File: src/rtl/vga_pkg.sv
// Shared VGA timing defaults, sync-bundle type and the renderer's BGR nibble split.
package vga_pkg;

  localparam int DEF_H_ACTIVE = 640;
  localparam int DEF_H_FP     = 16;
  localparam int DEF_H_SYNC   = 96;
  localparam int DEF_H_BP     = 48;
  localparam int DEF_H_TOTAL  = DEF_H_ACTIVE + DEF_H_FP + DEF_H_SYNC + DEF_H_BP;

  localparam int DEF_V_ACTIVE = 480;
  localparam int DEF_V_FP     = 10;
  localparam int DEF_V_SYNC   = 2;
  localparam int DEF_V_BP     = 33;
  localparam int DEF_V_TOTAL  = DEF_V_ACTIVE + DEF_V_FP + DEF_V_SYNC + DEF_V_BP;

  localparam logic DEF_SYNC_POL = 1'b0;

  typedef struct packed {
    logic hs;
    logic vs;
    logic de;
  } sync_t;

  // Renderer packs {b,g,r}; the pins want them in {r,g,b} order.
  function automatic logic [11:0] bgr_split(input logic [11:0] bgr);
    return {bgr[3:0], bgr[7:4], bgr[11:8]};
  endfunction

endpackage

File: src/rtl/vga_sync_delay.sv
// Tick-enabled shift register that delays {hsync, vsync, de} to match the renderer latency.
module vga_sync_delay
  import vga_pkg::*;
#(
  parameter int   DEPTH    = 1,
  parameter logic SYNC_POL = DEF_SYNC_POL
) (
  input  logic       clk,
  input  logic       rst_n,
  input  logic       tick,
  input  logic [2:0] sync_in,
  output logic [2:0] sync_out
);

  localparam logic [2:0] IDLE = {~SYNC_POL, ~SYNC_POL, 1'b0};

  logic [2:0] stage [DEPTH];

  // NOTE: every stage is reset here on purpose -- a few flops, and stale
  // de/sync bits would otherwise leak onto the pins after reset.
  always_ff @(posedge clk or negedge rst_n) begin
    if (!rst_n) begin
      for (int i = 0; i < DEPTH; i++) stage[i] <= IDLE;
    end else if (tick) begin
      stage[0] <= sync_in;
      for (int i = 1; i < DEPTH; i++) stage[i] <= stage[i-1];
    end
  end

  assign sync_out = stage[DEPTH-1];

endmodule

File: src/rtl/vga_timing_ctrl.sv
// 640x480@60 VGA timing source: pixel-tick divider, raster counters, renderer
// latency alignment and the once-per-frame vertical-blank pulse.
module vga_timing_ctrl
  import vga_pkg::*;
#(
  parameter int   CLK_DIV  = 4,
  parameter int   H_ACTIVE = DEF_H_ACTIVE,
  parameter int   H_FP     = DEF_H_FP,
  parameter int   H_SYNC   = DEF_H_SYNC,
  parameter int   H_BP     = DEF_H_BP,
  parameter int   V_ACTIVE = DEF_V_ACTIVE,
  parameter int   V_FP     = DEF_V_FP,
  parameter int   V_SYNC   = DEF_V_SYNC,
  parameter int   V_BP     = DEF_V_BP,
  parameter int   PIPE_LAT = 1,
  parameter logic SYNC_POL = DEF_SYNC_POL
) (
  input  logic        clk,
  input  logic        rst_n,
  input  logic [11:0] rgb_in,
  output logic [9:0]  pix_x,
  output logic [8:0]  pix_y,
  output logic        pix_valid,
  output logic        frame_start,
  output logic        hsync,
  output logic        vsync,
  output logic [3:0]  vga_r,
  output logic [3:0]  vga_g,
  output logic [3:0]  vga_b
);

  localparam int H_TOTAL = H_ACTIVE + H_FP + H_SYNC + H_BP;
  localparam int V_TOTAL = V_ACTIVE + V_FP + V_SYNC + V_BP;
  localparam int DIV_W   = (CLK_DIV > 1) ? $clog2(CLK_DIV) : 1;

  localparam logic [DIV_W-1:0] DIV_LAST = DIV_W'(CLK_DIV - 1);
  localparam logic [9:0] H_LAST     = 10'(H_TOTAL - 1);
  localparam logic [9:0] V_LAST     = 10'(V_TOTAL - 1);
  localparam logic [9:0] H_ACT      = 10'(H_ACTIVE);
  localparam logic [9:0] V_ACT      = 10'(V_ACTIVE);
  localparam logic [9:0] V_ACT_LAST = 10'(V_ACTIVE - 1);
  localparam logic [9:0] HS_BEG     = 10'(H_ACTIVE + H_FP);
  localparam logic [9:0] HS_END     = 10'(H_ACTIVE + H_FP + H_SYNC);
  localparam logic [9:0] VS_BEG     = 10'(V_ACTIVE + V_FP);
  localparam logic [9:0] VS_END     = 10'(V_ACTIVE + V_FP + V_SYNC);

  logic [DIV_W-1:0] div_cnt;
  logic             tick;
  logic [9:0]       h_cnt;
  logic [9:0]       v_cnt;
  logic             line_end;
  sync_t            raw;
  logic [2:0]       delayed;
  sync_t            dly;

  assign tick     = (div_cnt == DIV_LAST);
  assign line_end = (h_cnt == H_LAST);

  // NOTE: sequential state uses non-blocking assignments so every flop
  // samples pre-edge values, regardless of block ordering.
  always_ff @(posedge clk or negedge rst_n) begin
    if (!rst_n) div_cnt <= '0;
    else        div_cnt <= tick ? '0 : div_cnt + 1'b1;
  end

  always_ff @(posedge clk or negedge rst_n) begin
    if (!rst_n) begin
      h_cnt <= '0;
      v_cnt <= '0;
    end else if (tick) begin
      if (line_end) begin
        h_cnt <= '0;
        v_cnt <= (v_cnt == V_LAST) ? '0 : v_cnt + 1'b1;
      end else begin
        h_cnt <= h_cnt + 1'b1;
      end
    end
  end

  // Registered so it rises on the first tick of vertical blank, one clk wide.
  always_ff @(posedge clk or negedge rst_n) begin
    if (!rst_n) frame_start <= 1'b0;
    else        frame_start <= tick && line_end && (v_cnt == V_ACT_LAST);
  end

  // NOTE: defaults come first so no path through this block infers a latch.
  always_comb begin
    raw.hs = ~SYNC_POL;
    raw.vs = ~SYNC_POL;
    raw.de = 1'b0;
    if (h_cnt >= HS_BEG && h_cnt < HS_END) raw.hs = SYNC_POL;
    if (v_cnt >= VS_BEG && v_cnt < VS_END) raw.vs = SYNC_POL;
    if (h_cnt < H_ACT && v_cnt < V_ACT)    raw.de = 1'b1;
  end

  assign pix_valid = raw.de;
  assign pix_x     = raw.de ? h_cnt : '0;
  assign pix_y     = raw.de ? v_cnt[8:0] : '0;

  generate
    if (PIPE_LAT == 0) begin : g_no_delay
      assign delayed = raw;
    end else begin : g_delay
      vga_sync_delay #(
        .DEPTH    (PIPE_LAT),
        .SYNC_POL (SYNC_POL)
      ) u_sync_delay (
        .clk      (clk),
        .rst_n    (rst_n),
        .tick     (tick),
        .sync_in  (raw),
        .sync_out (delayed)
      );
    end
  endgenerate

  assign dly = sync_t'(delayed);

  // Output register: rgb_in arrives on the same tick as its delayed de.
  always_ff @(posedge clk or negedge rst_n) begin
    if (!rst_n) begin
      hsync <= ~SYNC_POL;
      vsync <= ~SYNC_POL;
      {vga_r, vga_g, vga_b} <= '0;
    end else if (tick) begin
      hsync <= dly.hs;
      vsync <= dly.vs;
      {vga_r, vga_g, vga_b} <= dly.de ? bgr_split(rgb_in) : 12'h000;
    end
  end

endmodule

File: config.mk
export PLATFORM = asap7
export DESIGN_NAME = vga_timing_ctrl
export DESIGN_NICKNAME = d
export VERILOG_FILES = /design/src/rtl/vga_pkg.sv /design/src/rtl/vga_sync_delay.sv /design/src/rtl/vga_timing_ctrl.sv
export SDC_FILE = /design/constraint.sdc
export NUM_CORES = 1
export LEC_CHECK = 0
export BUFFER_PORTS_ARGS = -buffer_cell BUFx2_ASAP7_75t_R
export CORE_ASPECT_RATIO = 1.5
export CORE_MARGIN = 1.2
export CORE_UTILIZATION = 55
export CORNER = TC
export DETAILED_ROUTE_END_ITERATION = 8
export MAX_ROUTING_LAYER = M5
export PLACE_DENSITY_LB_ADDON = 0.08
export SYNTH_ARGS = -nofsm -noshare
export SYNTH_HDL_FRONTEND = slang
export SYNTH_SLANG_ARGS = --single-unit
File: constraint.sdc
# times in ps, capacitances in fF
create_clock -name clk -period 460 [get_ports clk]
set_input_delay 46 -clock clk [delete_from_list [all_inputs] [get_ports clk]]
set_output_delay 46 -clock clk [all_outputs]
set_load 1 [all_outputs]
# Word-level counts from Yosys, hierarchy flattened
# Index checks and enable logic that the tools add are counted.
word_totals:
  reg_bits: 40
  elab_cells: 38
  inputBits: 14
  output_inout_bits: 35
op_classes:
  order_cmp: 6
  n_eq_ne: 4
  reduce_logical: 6
  n_mux: 9
  n_addsub: 3
op_table:
  columns: ["op", "n"]
  rows:
  - ["10-bit 2-to-1 mux", 3]
  - ["10-bit by 1-bit adder with 10-bit output, second input constant", 2]
  - ["10-bit == test, second input constant", 2]
  - ["10-bit < comparator, second input constant", 2]
  - ["10-bit by 9-bit < comparator with 1-bit output, second input constant", 2]
  - ["12-bit 2-to-1 mux", 1]
  - ["10-bit by 9-bit == test with 1-bit output, second input constant", 1]
  - ["10-bit greater-or-equal comparator, second input constant", 1]
  - ["10-bit by 9-bit greater-or-equal comparator with 1-bit output, second input constant", 1]
  - ["9-bit 2-to-1 mux", 1]
  - ["1-bit logical AND", 5]
  - ["1-bit 2-to-1 mux", 3]
  - ["2-bit by 1-bit adder with 2-bit output, second input constant", 1]
  - ["2-bit == test, second input constant", 1]
  - ["2-bit 2-to-1 mux", 1]
  - ["2-bit AND reduction", 1]

# Longest topological paths before layout
# Gate-level depths: netlist of the first run.
logic_depth:
  word_depth: 4
  depth_mapped: 7
  mapped_depth_nobuf: 5

# Modules after synthesis
# A second synthesis of the first run with hierarchy kept.
hier_totals:
  cells_unflattened: 206
  area_unflattened_um2: 29.714
by_module_without_submodules:
  columns: ["module", "cells_per_inst", "instances", "area_per_inst_um2"]
  rows:
  - ["vga_timing_ctrl", 193, 1, 27.833]
  - ["vga_sync_delay", 13, 1, 1.881]

# Least setup slack after synthesis of the first run
# Ideal clock, no wire load.
synth_path:
  path_type: "reg-to-reg"
  start: "reg div_cnt[0]"
  end: "reg v_cnt[2]"
  path_stages_with_launch: 8
  t_required_ps: 431.8
  path_slack_ps: 114.3
  period_less_slack_ps: 345.7
  arrival_ps: 317.5
  path_cell_list: "DFFASRHQNx1 -> OR4x1 -> OR4x1 -> OR5x1 -> BUFx3 -> BUFx4f -> OR3x1 -> OAI21x1"
synth_between:
  elab_chain_len: 2
synth_lines:
  columns: ["element", "line", "source"]
  rows:
  - ["start: declaration", "vga_timing_ctrl.sv:47", "logic [DIV_W-1:0] div_cnt;"]
  - ["start signal: assignment", "vga_timing_ctrl.sv:63", "else div_cnt <= tick ? '0 : div_cnt + 1'b1;"]
  - ["2-bit == test", "vga_timing_ctrl.sv:56", "assign tick = (div_cnt == DIV_LAST);"]
  - ["2-bit AND reduction (no line)", null, null]
  - ["end signal: assignment", "vga_timing_ctrl.sv:73", "v_cnt <= (v_cnt == V_LAST) ? '0 : v_cnt + 1'b1;"]
  - ["end: declaration", "vga_timing_ctrl.sv:50", "logic [9:0] v_cnt;"]
# No other way between the ends.
# A chain may end at the register's enable or synchronous reset.

# Worst setup path after layout of the first run
# Ends and elaborated chain as after synthesis.

==> out/qor.csv, run 1 <==
metric;value;unit
insertion_delay;52;ps
grt_max_degree;41;
syn2layout_area_growth;24.5;%
clock-root-buffer;BUFx2;
async_flop_share;1.00;
cp_slowest_stage_delay;91;ps
wl_per_cell;1.43;µm
rsz0062_at_grt;false;
fin_crit_sh;0.851;
power_density;3700;nW/µm²
worst-setup-path-type;reg2reg;
period_needed;392;ps
hold_viol;0;
synthCells;201;
gp_congestion;0.499;
syn_avg_cell_area;0.146;µm²
synth_top_cell_by_area;DFFASRHQNx1;
whs_path_depth;3;
setup_ws;68.4;ps
vias;1984;
crit_path_end_kind;flop;
synth_xor_area_frac;0.0552;
drt-m2-wl;182;µm
die_h;11.3;µm
preCtsSetupSlack;71.5;ps
cts_tree;done;
worst_hold_path_type;in2reg;
place_hpwl;381;µm
synth_compound_area_frac;0.118;
layout.nets;302;
leakage;0.0272;µW
grt_pass1_wl;852;µm
critPathMaxFanout;14;
reg2reg_depth;6;
outcome;complete, no violations;
cts.clk_slew.worst_paths;34;ps
setup-violations-final;0;
io_buffers;48;
hp-start;rgb_in[9];
holdWs;19.4;ps
final_common_cell;BUFx2;
post-cts-setup-buffer-count;0;
r2r_end;v_cnt[2];
fmax;2.55;GHz
die_w;8.36;µm
crit_slowest_cell;OR5x1;
yosys_register_bits;40;
m4RoutedLength;41;µm
slew_violations;0;
die-area;94.8;µm²
drtIter0Drc;24;
ff2ff_setup_slack;68;ps
fp-row-count;32;
setup_tns;0;ps
postPlaceCellArea;35.8;µm²
synth_adder_area_share;0;
most-common-layout-cells;BUFx2, DFFASRHQNx1, TIEHIx1;
max_slew_margin;0.444;
synthTopCellsByArea;DFFASRHQNx1, NOR2x1, AO21x1, AND3x1, INVx1;
fill_cells;296;
crit_chain;OR4x1 -> OR4x1 -> OR5x1 -> BUFx3 -> OR3x1 -> OAI21x1;
dr_wl_m3;255;µm
first_pass_iters;3;
synth_top_flop_cell;DFFASRHQNx1;
min_to;vga_b[1];
io_pins;49;
reg2reg_from;div_cnt[0];
maxCapViolCount;0;
crit_arrival;425;ps
antenna-diode-count;0;
seq_area_frac_synth;0.517;
cp_common_cell;OR4x1;
ir_worst_vdd;2.31;mV
synth_comb_area_leader;simple AND/OR/NAND/NOR gates;
cts_resized;0;
wl;503;µm
syn_area;29.3;µm²
core_area;50.9;µm²
grt_overflow;0;
hold_buffers;0;
track_usage;0.0910;
avgViaCountPerCell;5.64;
synthDistinctLibCells;27;
topRoutingLayerUsed;M5;
synth_top_area_share;0.517;
cts_buffers;5;
cts_buffer_depth;2;
grt_pass1_vias;1880;
ys_warn_count;1;
tightestPinTransition;178;ps
cp.required;493;ps
ant_nets;0;
startpoint_type;flop;
fin_area;36.5;µm²
drcViolationCount;0;
skew;4.43;ps
yosys.area_share.simple;0.235;
final_layout_size_suffix_gt1_frac;0.281;
start_util;0.576;
clock_sinks;40;
cts_max_level;2;
registers in the layout (all words and copies together) (netlist names):
register and count:
vsync 1, div_cnt 2, vga_r 4, g_delay.u_sync_delay.sync_out 3, frame_start 1, h_cnt 10, vga_b 4, v_cnt 10
vga_g 4, hsync 1
logic make-up (layout without fill, tap and decap cells):
kind of cell	Yosys count	count (layout)
other	1	40
AOI/OAI and AO/OA	35	35
xor gates and xnor gates	10	10
DFF	40	40
buffers and inverters	41	89
and+or+nand+nor	74	74
how the worst max path moves through the flow:
stage,startpoint,end,cells after the start
3_5_place_dp,div_cnt[0],v_cnt[2],6
6_report,div_cnt[0],v_cnt[2],6
3_3_place_gp,div_cnt[0],v_cnt[2],6
4_1_cts,div_cnt[0],v_cnt[2],6
5_1_grt,div_cnt[0],v_cnt[2],6
2_1_floorplan,div_cnt[0],v_cnt[2],7
power breakdown:
part | internal, µW | switching (µW)
sequential | 70.6 | 0.428
combinational | 3.94 | 6.75
clock | 22.3 | 30.7
final cells by class:
type / instances / area [µm²] / area share
clock buffers: 7 / 0.642 / 0.0176
inverters: 32 / 1.41 / 0.0388
multi-input cells: 119 / 12.0 / 0.328
flip-flops and latches: 40 / 15.2 / 0.416
well taps: 64 / 1.87 / 0.0512
tie cells: 40 / 1.75 / 0.0480
repair buffers: 50 / 3.67 / 0.101
routing by layer:
metal	GRT usage	up-vias
M7	-	-
M6	-	0
M5	0.0258	0
M4	0.0226	30
M3	0.144	98
M2	0.149	1071
M1	-	785
worst max-delay path, delay by kind of cell, from the launching register on:
family	cells	cell delay (ps)
simple gates	4	235
buf+inv	1	44
compound gates	1	9
flops	1	82
per-stage QoR:
step	utilization	std cells	power [µW]
detailed placement	0.705	345	84.2
global placement	0.705	345	84.1
finish	0.717	352	135
CTS	0.717	352	135
floorplan	-	240	78.3
global route	0.717	352	139
synth_stat cells, types with 2 or more instances:
cell type / instances
AND2x2: 5
AND3x1: 17
AND4x1: 2
AO21x1: 19
AO32x1: 2
BUFx2: 7
DFFASRHQNx1: 40
INVx1: 31
NAND2x1: 4
NOR2x1: 21
NOR3x1: 2
OA21x2: 5
OAI21x1: 8
OR2x2: 4
OR3x1: 9
OR4x1: 6
OR5x1: 2
XNOR2x2: 3
XOR2x2: 6
Power figures use the tool's default switching activity.
==> inputs of run 2 (changes only) <==
--- a/config.mk
+++ b/config.mk
@@ -8,8 +8,9 @@
 export BUFFER_PORTS_ARGS = -buffer_cell BUFx2_ASAP7_75t_R
 export CORE_ASPECT_RATIO = 1.5
 export CORE_MARGIN = 1.2
-export CORE_UTILIZATION = 55
+export CORE_UTILIZATION = 57
 export CORNER = TC
+export CTS_BUF_LIST = BUFx8_ASAP7_75t_R
 export DETAILED_ROUTE_END_ITERATION = 8
 export MAX_ROUTING_LAYER = M5
 export PLACE_DENSITY_LB_ADDON = 0.08
==> run 2 against run 1 <==
Against the previous run: clock-buffer cell count decreased by 2; clock power increased by 42%; wire length increased by 1.2%; hold slack improved by 4.0 ps; critical path depth unchanged; sequential share of layout area decreased by 0.44 points; fmax increased by 0.98%; die area decreased by 2.7%; non-clock buffer count unchanged.
==> out/qor.csv, run 2 (same netlist as run 1, synthesis figures left out) <==
metric;value;unit
setup_tns;0;ps
final_common_cell;BUFx2;
cts_buffer_depth;2;
place_hpwl;386;µm
top_usage_layer;M3;
wl;509;µm
period_needed;388;ps
final_layout_size_suffix_gt1_frac;0.284;
cts_resized;0;
start_util;0.606;
crit_arrival;417;ps
drcViolationCount;0;
core_area;48.4;µm²
post-cts-setup-buffer-count;0;
cts_max_level;2;
most-common-layout-cells;BUFx2, DFFASRHQNx1, TIEHIx1;
fmax;2.58;GHz
worst-setup-path-type;reg2reg;
avgViaCountPerCell;5.72;
drtIter0Drc;41;
gp_congestion;0.490;
grt_pass1_vias;1940;
place_inst;343;
cp_slowest_stage_delay;94;ps
setup-violations-final;0;
m3_usage;0.153;
crit_path_end_kind;flop;
cts_tree;done;
die_h;11.2;µm
finalNonFillerCells;351;
rsz0062_at_grt;false;
crit_slowest_cell;OR5x1;
cp_common_cell;OR4x1;
fill_cells;269;
preCtsSetupSlack;68.7;ps
max_slew_margin;0.421;
hold_buffers;0;
fp-row-count;31;
grt_pass1_wl;853;µm
layout.nets;302;
skew;2.92;ps
outcome;complete, no violations;
grt_overflow;0;
fin_crit_sh;0.843;
cp.required;489;ps
die_w;8.25;µm
maxCapViolCount;0;
cts.clk_slew.worst_paths;16;ps
antenna-diode-count;0;
fin_util;0.762;
grt_max_degree;41;
vias;2009;
crit_chain;OR4x1 -> OR4x1 -> OR5x1 -> BUFx3 -> OR3x1 -> OAI21x1;
die-area;92.3;µm²
use_m4;0.0193;
ant_nets;0;
hold_viol;0;
insertion_delay;49;ps
clock_sinks;40;
tightestPinTransition;185;ps
syn2layout_area_growth;25.8;%
setup_ws;72.2;ps
track_usage;0.0925;
clock-root-buffer;BUFx8;
io_buffers;48;
holdWs;23.4;ps
slew_violations;0;
io_pins;49;
worst_hold_path_type;in2async;
cp_top_family;simple AND/OR/NAND/NOR gates;
critPathMaxFanout;15;
first_pass_iters;4;
crit_buf_inv;1;
cts_buffers;5;
leakage;0.0279;µW
startpoint_type;flop;
top_regs;h_cnt x10, v_cnt x10;
wl_per_cell;1.45;µm
ir_worst_vdd;2.77;mV
m2_usage;0.143;
power_density;4280;nW/µm²
[run 2: changes by cell type in the layout (fill, tap and decap cells not counted), sizes merged]
cell  change
INV       +3
BUF       -2
[run 2: report_power, final]
part	switching, µW	internal, µW
logic	6.79	3.94
clock network	35.9	39.5
registers	0.434	71.4
[run 2: layout make-up]
cell class	instances	area, µm²	share of cell area
Clock buffer	5	0.875	0.0237
Clock inverter	3	0.219	0.00593
Inverter	32	1.41	0.0384
Multi-Input combinational cell	119	12.0	0.325
Sequential cell	40	15.2	0.411
Tap cell	62	1.81	0.0490
Tie cell	40	1.75	0.0474
Timing Repair Buffer	50	3.67	0.0996
[run 2: metal layers]
metal	up-vias	wire length [µm]
M7	-	0
M6	0	0
M5	0	21
M4	27	35
M3	105	264
M2	1091	187
M1	786	-
[run 2: stage by stage]
stage          cell area, µm²  total power [µW]
2_1_floorplan            31.0              78.3
3_3_place_gp             35.8              84.1
3_5_place_dp             35.8              84.2
4_1_cts                  36.9               159
5_1_grt                  36.9               163
6_report                 36.9               158
[run 2: worst paths after layout]
check / start / end / slack [ps] / depth (start not counted)
worst max-delay path: div_cnt[0] / v_cnt[2] / 72 / 6
worst min-delay path: rst_n / h_cnt[6] / 23 / 1
worst max register to register: div_cnt[0] / v_cnt[2] / 72 / 6
worst min register to register: div_cnt[0] / div_cnt[0] / 61 / 0
max in group asynchronous: rst_n / g_delay.u_sync_delay.sync_out[2] / 348 / 1
min in group clk: rgb_in[4] / vga_g[0] / 30 / 3
==> inputs of run 3 (changes only) <==
--- a/config.mk
+++ b/config.mk
@@ -5,10 +5,11 @@
 export SDC_FILE = /design/constraint.sdc
 export NUM_CORES = 1
 export LEC_CHECK = 0
+export ABC_AREA = 1
 export BUFFER_PORTS_ARGS = -buffer_cell BUFx2_ASAP7_75t_R
 export CORE_ASPECT_RATIO = 1.5
 export CORE_MARGIN = 1.2
-export CORE_UTILIZATION = 57
+export CORE_UTILIZATION = 58
 export CORNER = TC
 export CTS_BUF_LIST = BUFx8_ASAP7_75t_R
 export DETAILED_ROUTE_END_ITERATION = 8
==> constraint.sdc (replaced) <==
# times in ps, capacitances in fF
create_clock -name clk -period 390 [get_ports clk]
set_input_delay 39 -clock clk [delete_from_list [all_inputs] [get_ports clk]]
set_output_delay 39 -clock clk [all_outputs]
set_load 1 [all_outputs]
==> run 3 against run 2 <==
Against the previous run: sequential power rose by 18%; utilization fell by 2.6 points; clock power rose by 17%; first-iteration DRC count fell by 29%; wire length rose by 19%; global-route usage rose by 0.68 points; largest cell class is now multi-input combinational cells.
==> out/qor.csv, run 3 <==
metric;value;unit
cp_slowest_stage_delay;94;ps
worst-setup-path-type;reg2out;
crit_path_end_kind;primary output;
hold_buffers;0;
post-synth-top-count-cell;DFFASRHQNx1;
top_regs;h_cnt x10, v_cnt x10;
skew;2.48;ps
place_hpwl;451;µm
syn_avg_cell_area;0.148;µm²
ir_worst_vdd;1.45;mV
synth_top_area_share;0.430;
clock_sinks;40;
crit_chain;INVx1 -> NOR2x2 -> NAND2x2 -> NAND3x2 -> NOR2x1 -> BUFx2;
ys_warn_count;1;
grt_max_degree;41;
rsz0062_at_grt;false;
worst_hold_path_type;in2async;
place_inst;386;
setup_tns;0;ps
die_h;11.9;µm
first_pass_iters;3;
startpoint_type;flop;
synthDistinctLibCells;32;
seq_area_frac_synth;0.430;
finalNonFillerCells;395;
setup-violations-final;0;
power_density;4340;nW/µm²
final_layout_size_suffix_gt1_frac;0.355;
insertion_delay;48;ps
start_util;0.607;
final_common_cell;BUFx2;
fin_crit_sh;0.949;
drtIter0Drc;29;
syn_area;35.2;µm²
fp-row-count;34;
grt_pass1_wl;1020;µm
cp.required;351;ps
crit_buf_inv;2;
layout.nets;340;
track_usage;0.0993;
wl;604;µm
cts_tree;done;
cts_max_level;2;
post-cts-setup-buffer-count;0;
cts.clk_slew.worst_paths;16;ps
hold_viol;0;
die-area;105;µm²
wl_per_cell;1.53;µm
async_flop_share;1.00;
most-common-layout-cells;BUFx2, DFFASRHQNx1, TIEHIx1;
max_slew_margin;0.423;
grt_overflow;0;
grt_pass1_vias;2184;
fmax;2.70;GHz
drcViolationCount;0;
avgViaCountPerCell;5.63;
synth_common_cells;DFFASRHQNx1, INVx1, NOR2x1;
gp_congestion;0.562;
maxCapViolCount;0;
syn2layout_area_growth;21.3;%
cts_buffers;5;
synthTopCellsByArea;DFFASRHQNx1, NOR2x2, NOR2x1, AND3x1, XOR2x2;
critPathMaxFanout;11;
core_area;58.0;µm²
antenna-diode-count;0;
yosys_register_bits;40;
synth_top_flop_cell;DFFASRHQNx1;
io_buffers;48;
cp_top_family;simple AND/OR/NAND/NOR gates;
slew_violations;0;
synthCells;238;
io_pins;49;
period_needed;370;ps
leakage;0.0338;µW
ant_nets;0;
tightestPinTransition;185;ps
die_w;8.76;µm
vias;2224;
clock-root-buffer;BUFx8;
outcome;complete, no violations;
cts_buffer_depth;2;
synth_top_cell_by_area;DFFASRHQNx1;
fill_cells;317;
crit_arrival;331;ps
crit_slowest_cell;DFFASRHQNx1;
==> run 3: final cells by class <==
type                    count  area [µm²]  share of cell area
clock buffers               5       0.875              0.0205
clock inverters             3       0.175             0.00410
inverters                  37        1.76              0.0413
multi-input cells         150        17.2               0.402
flip-flops and latches     40        15.2               0.355
well taps                  68        1.98              0.0464
tie cells                  40        1.75              0.0410
repair buffers             52        3.85              0.0901
==> run 3: timing repair <==
action | CTS | global route
gates resized for setup | 0 | 1
endpoints found under the hold margin | 0 | 0
endpoints found under the setup margin | 0 | 19
==> run 3: kinds of logic after synthesis <==
kind of cell | Yosys count | synth area share
and+or+nand+nor | 100 | 0.311
buffers and inverters | 48 | 0.0894
DFF | 40 | 0.430
AOI/OAI and AO/OA | 37 | 0.113
xor gates and xnor gates | 12 | 0.0550
other | 1 | 0.00124
==> run 3: metal layers <==
layer	routed length [µm]	share of wire	global-route usage	vias up
M1	-	-	-	869
M2	229	0.38	0.160	1213
M3	309	0.51	0.162	117
M4	39	0.065	0.0164	25
M5	26	0.043	0.0320	0
M6	0	0	-	0
M7	0	0	-	-
==> run 3: stage by stage <==
step,power (µW),setup WS (ps),utilization,hold WS (ps),instance area [µm²]
6_report,185,20.0,0.737,17.7,42.7
5_1_grt,192,4.43,0.737,23.6,42.7
4_1_cts,186,2.72,0.732,24.0,42.4
3_5_place_dp,99.4,57.1,0.713,53.1,41.4
3_3_place_gp,99.3,62.2,0.713,52.2,41.4
2_1_floorplan,92.3,136,-,12.3,36.9
==> run 3: power breakdown <==
group / switching (µW) / total (µW) / internal, µW / leakage (µW)
Clock: 42.1 / 87.9 / 45.8 / 0.00135
Sequential: 0.519 / 84.7 / 84.2 / 0.00665
Combinational: 8.05 / 12.7 / 4.65 / 0.0258
==> run 3: final timing paths <==
check,startpoint,to,depth (start not counted),slack (ps)
setup / recovery,v_cnt[9],pix_x[1],6,20
hold / removal,rst_n,vga_b[0],1,18
setup reg to reg,div_cnt[0],h_cnt[1],5,116
hold reg to reg,div_cnt[0],div_cnt[0],0,56
max in group asynchronous,rst_n,hsync,1,284
min in group clk,rgb_in[4],vga_g[0],3,24
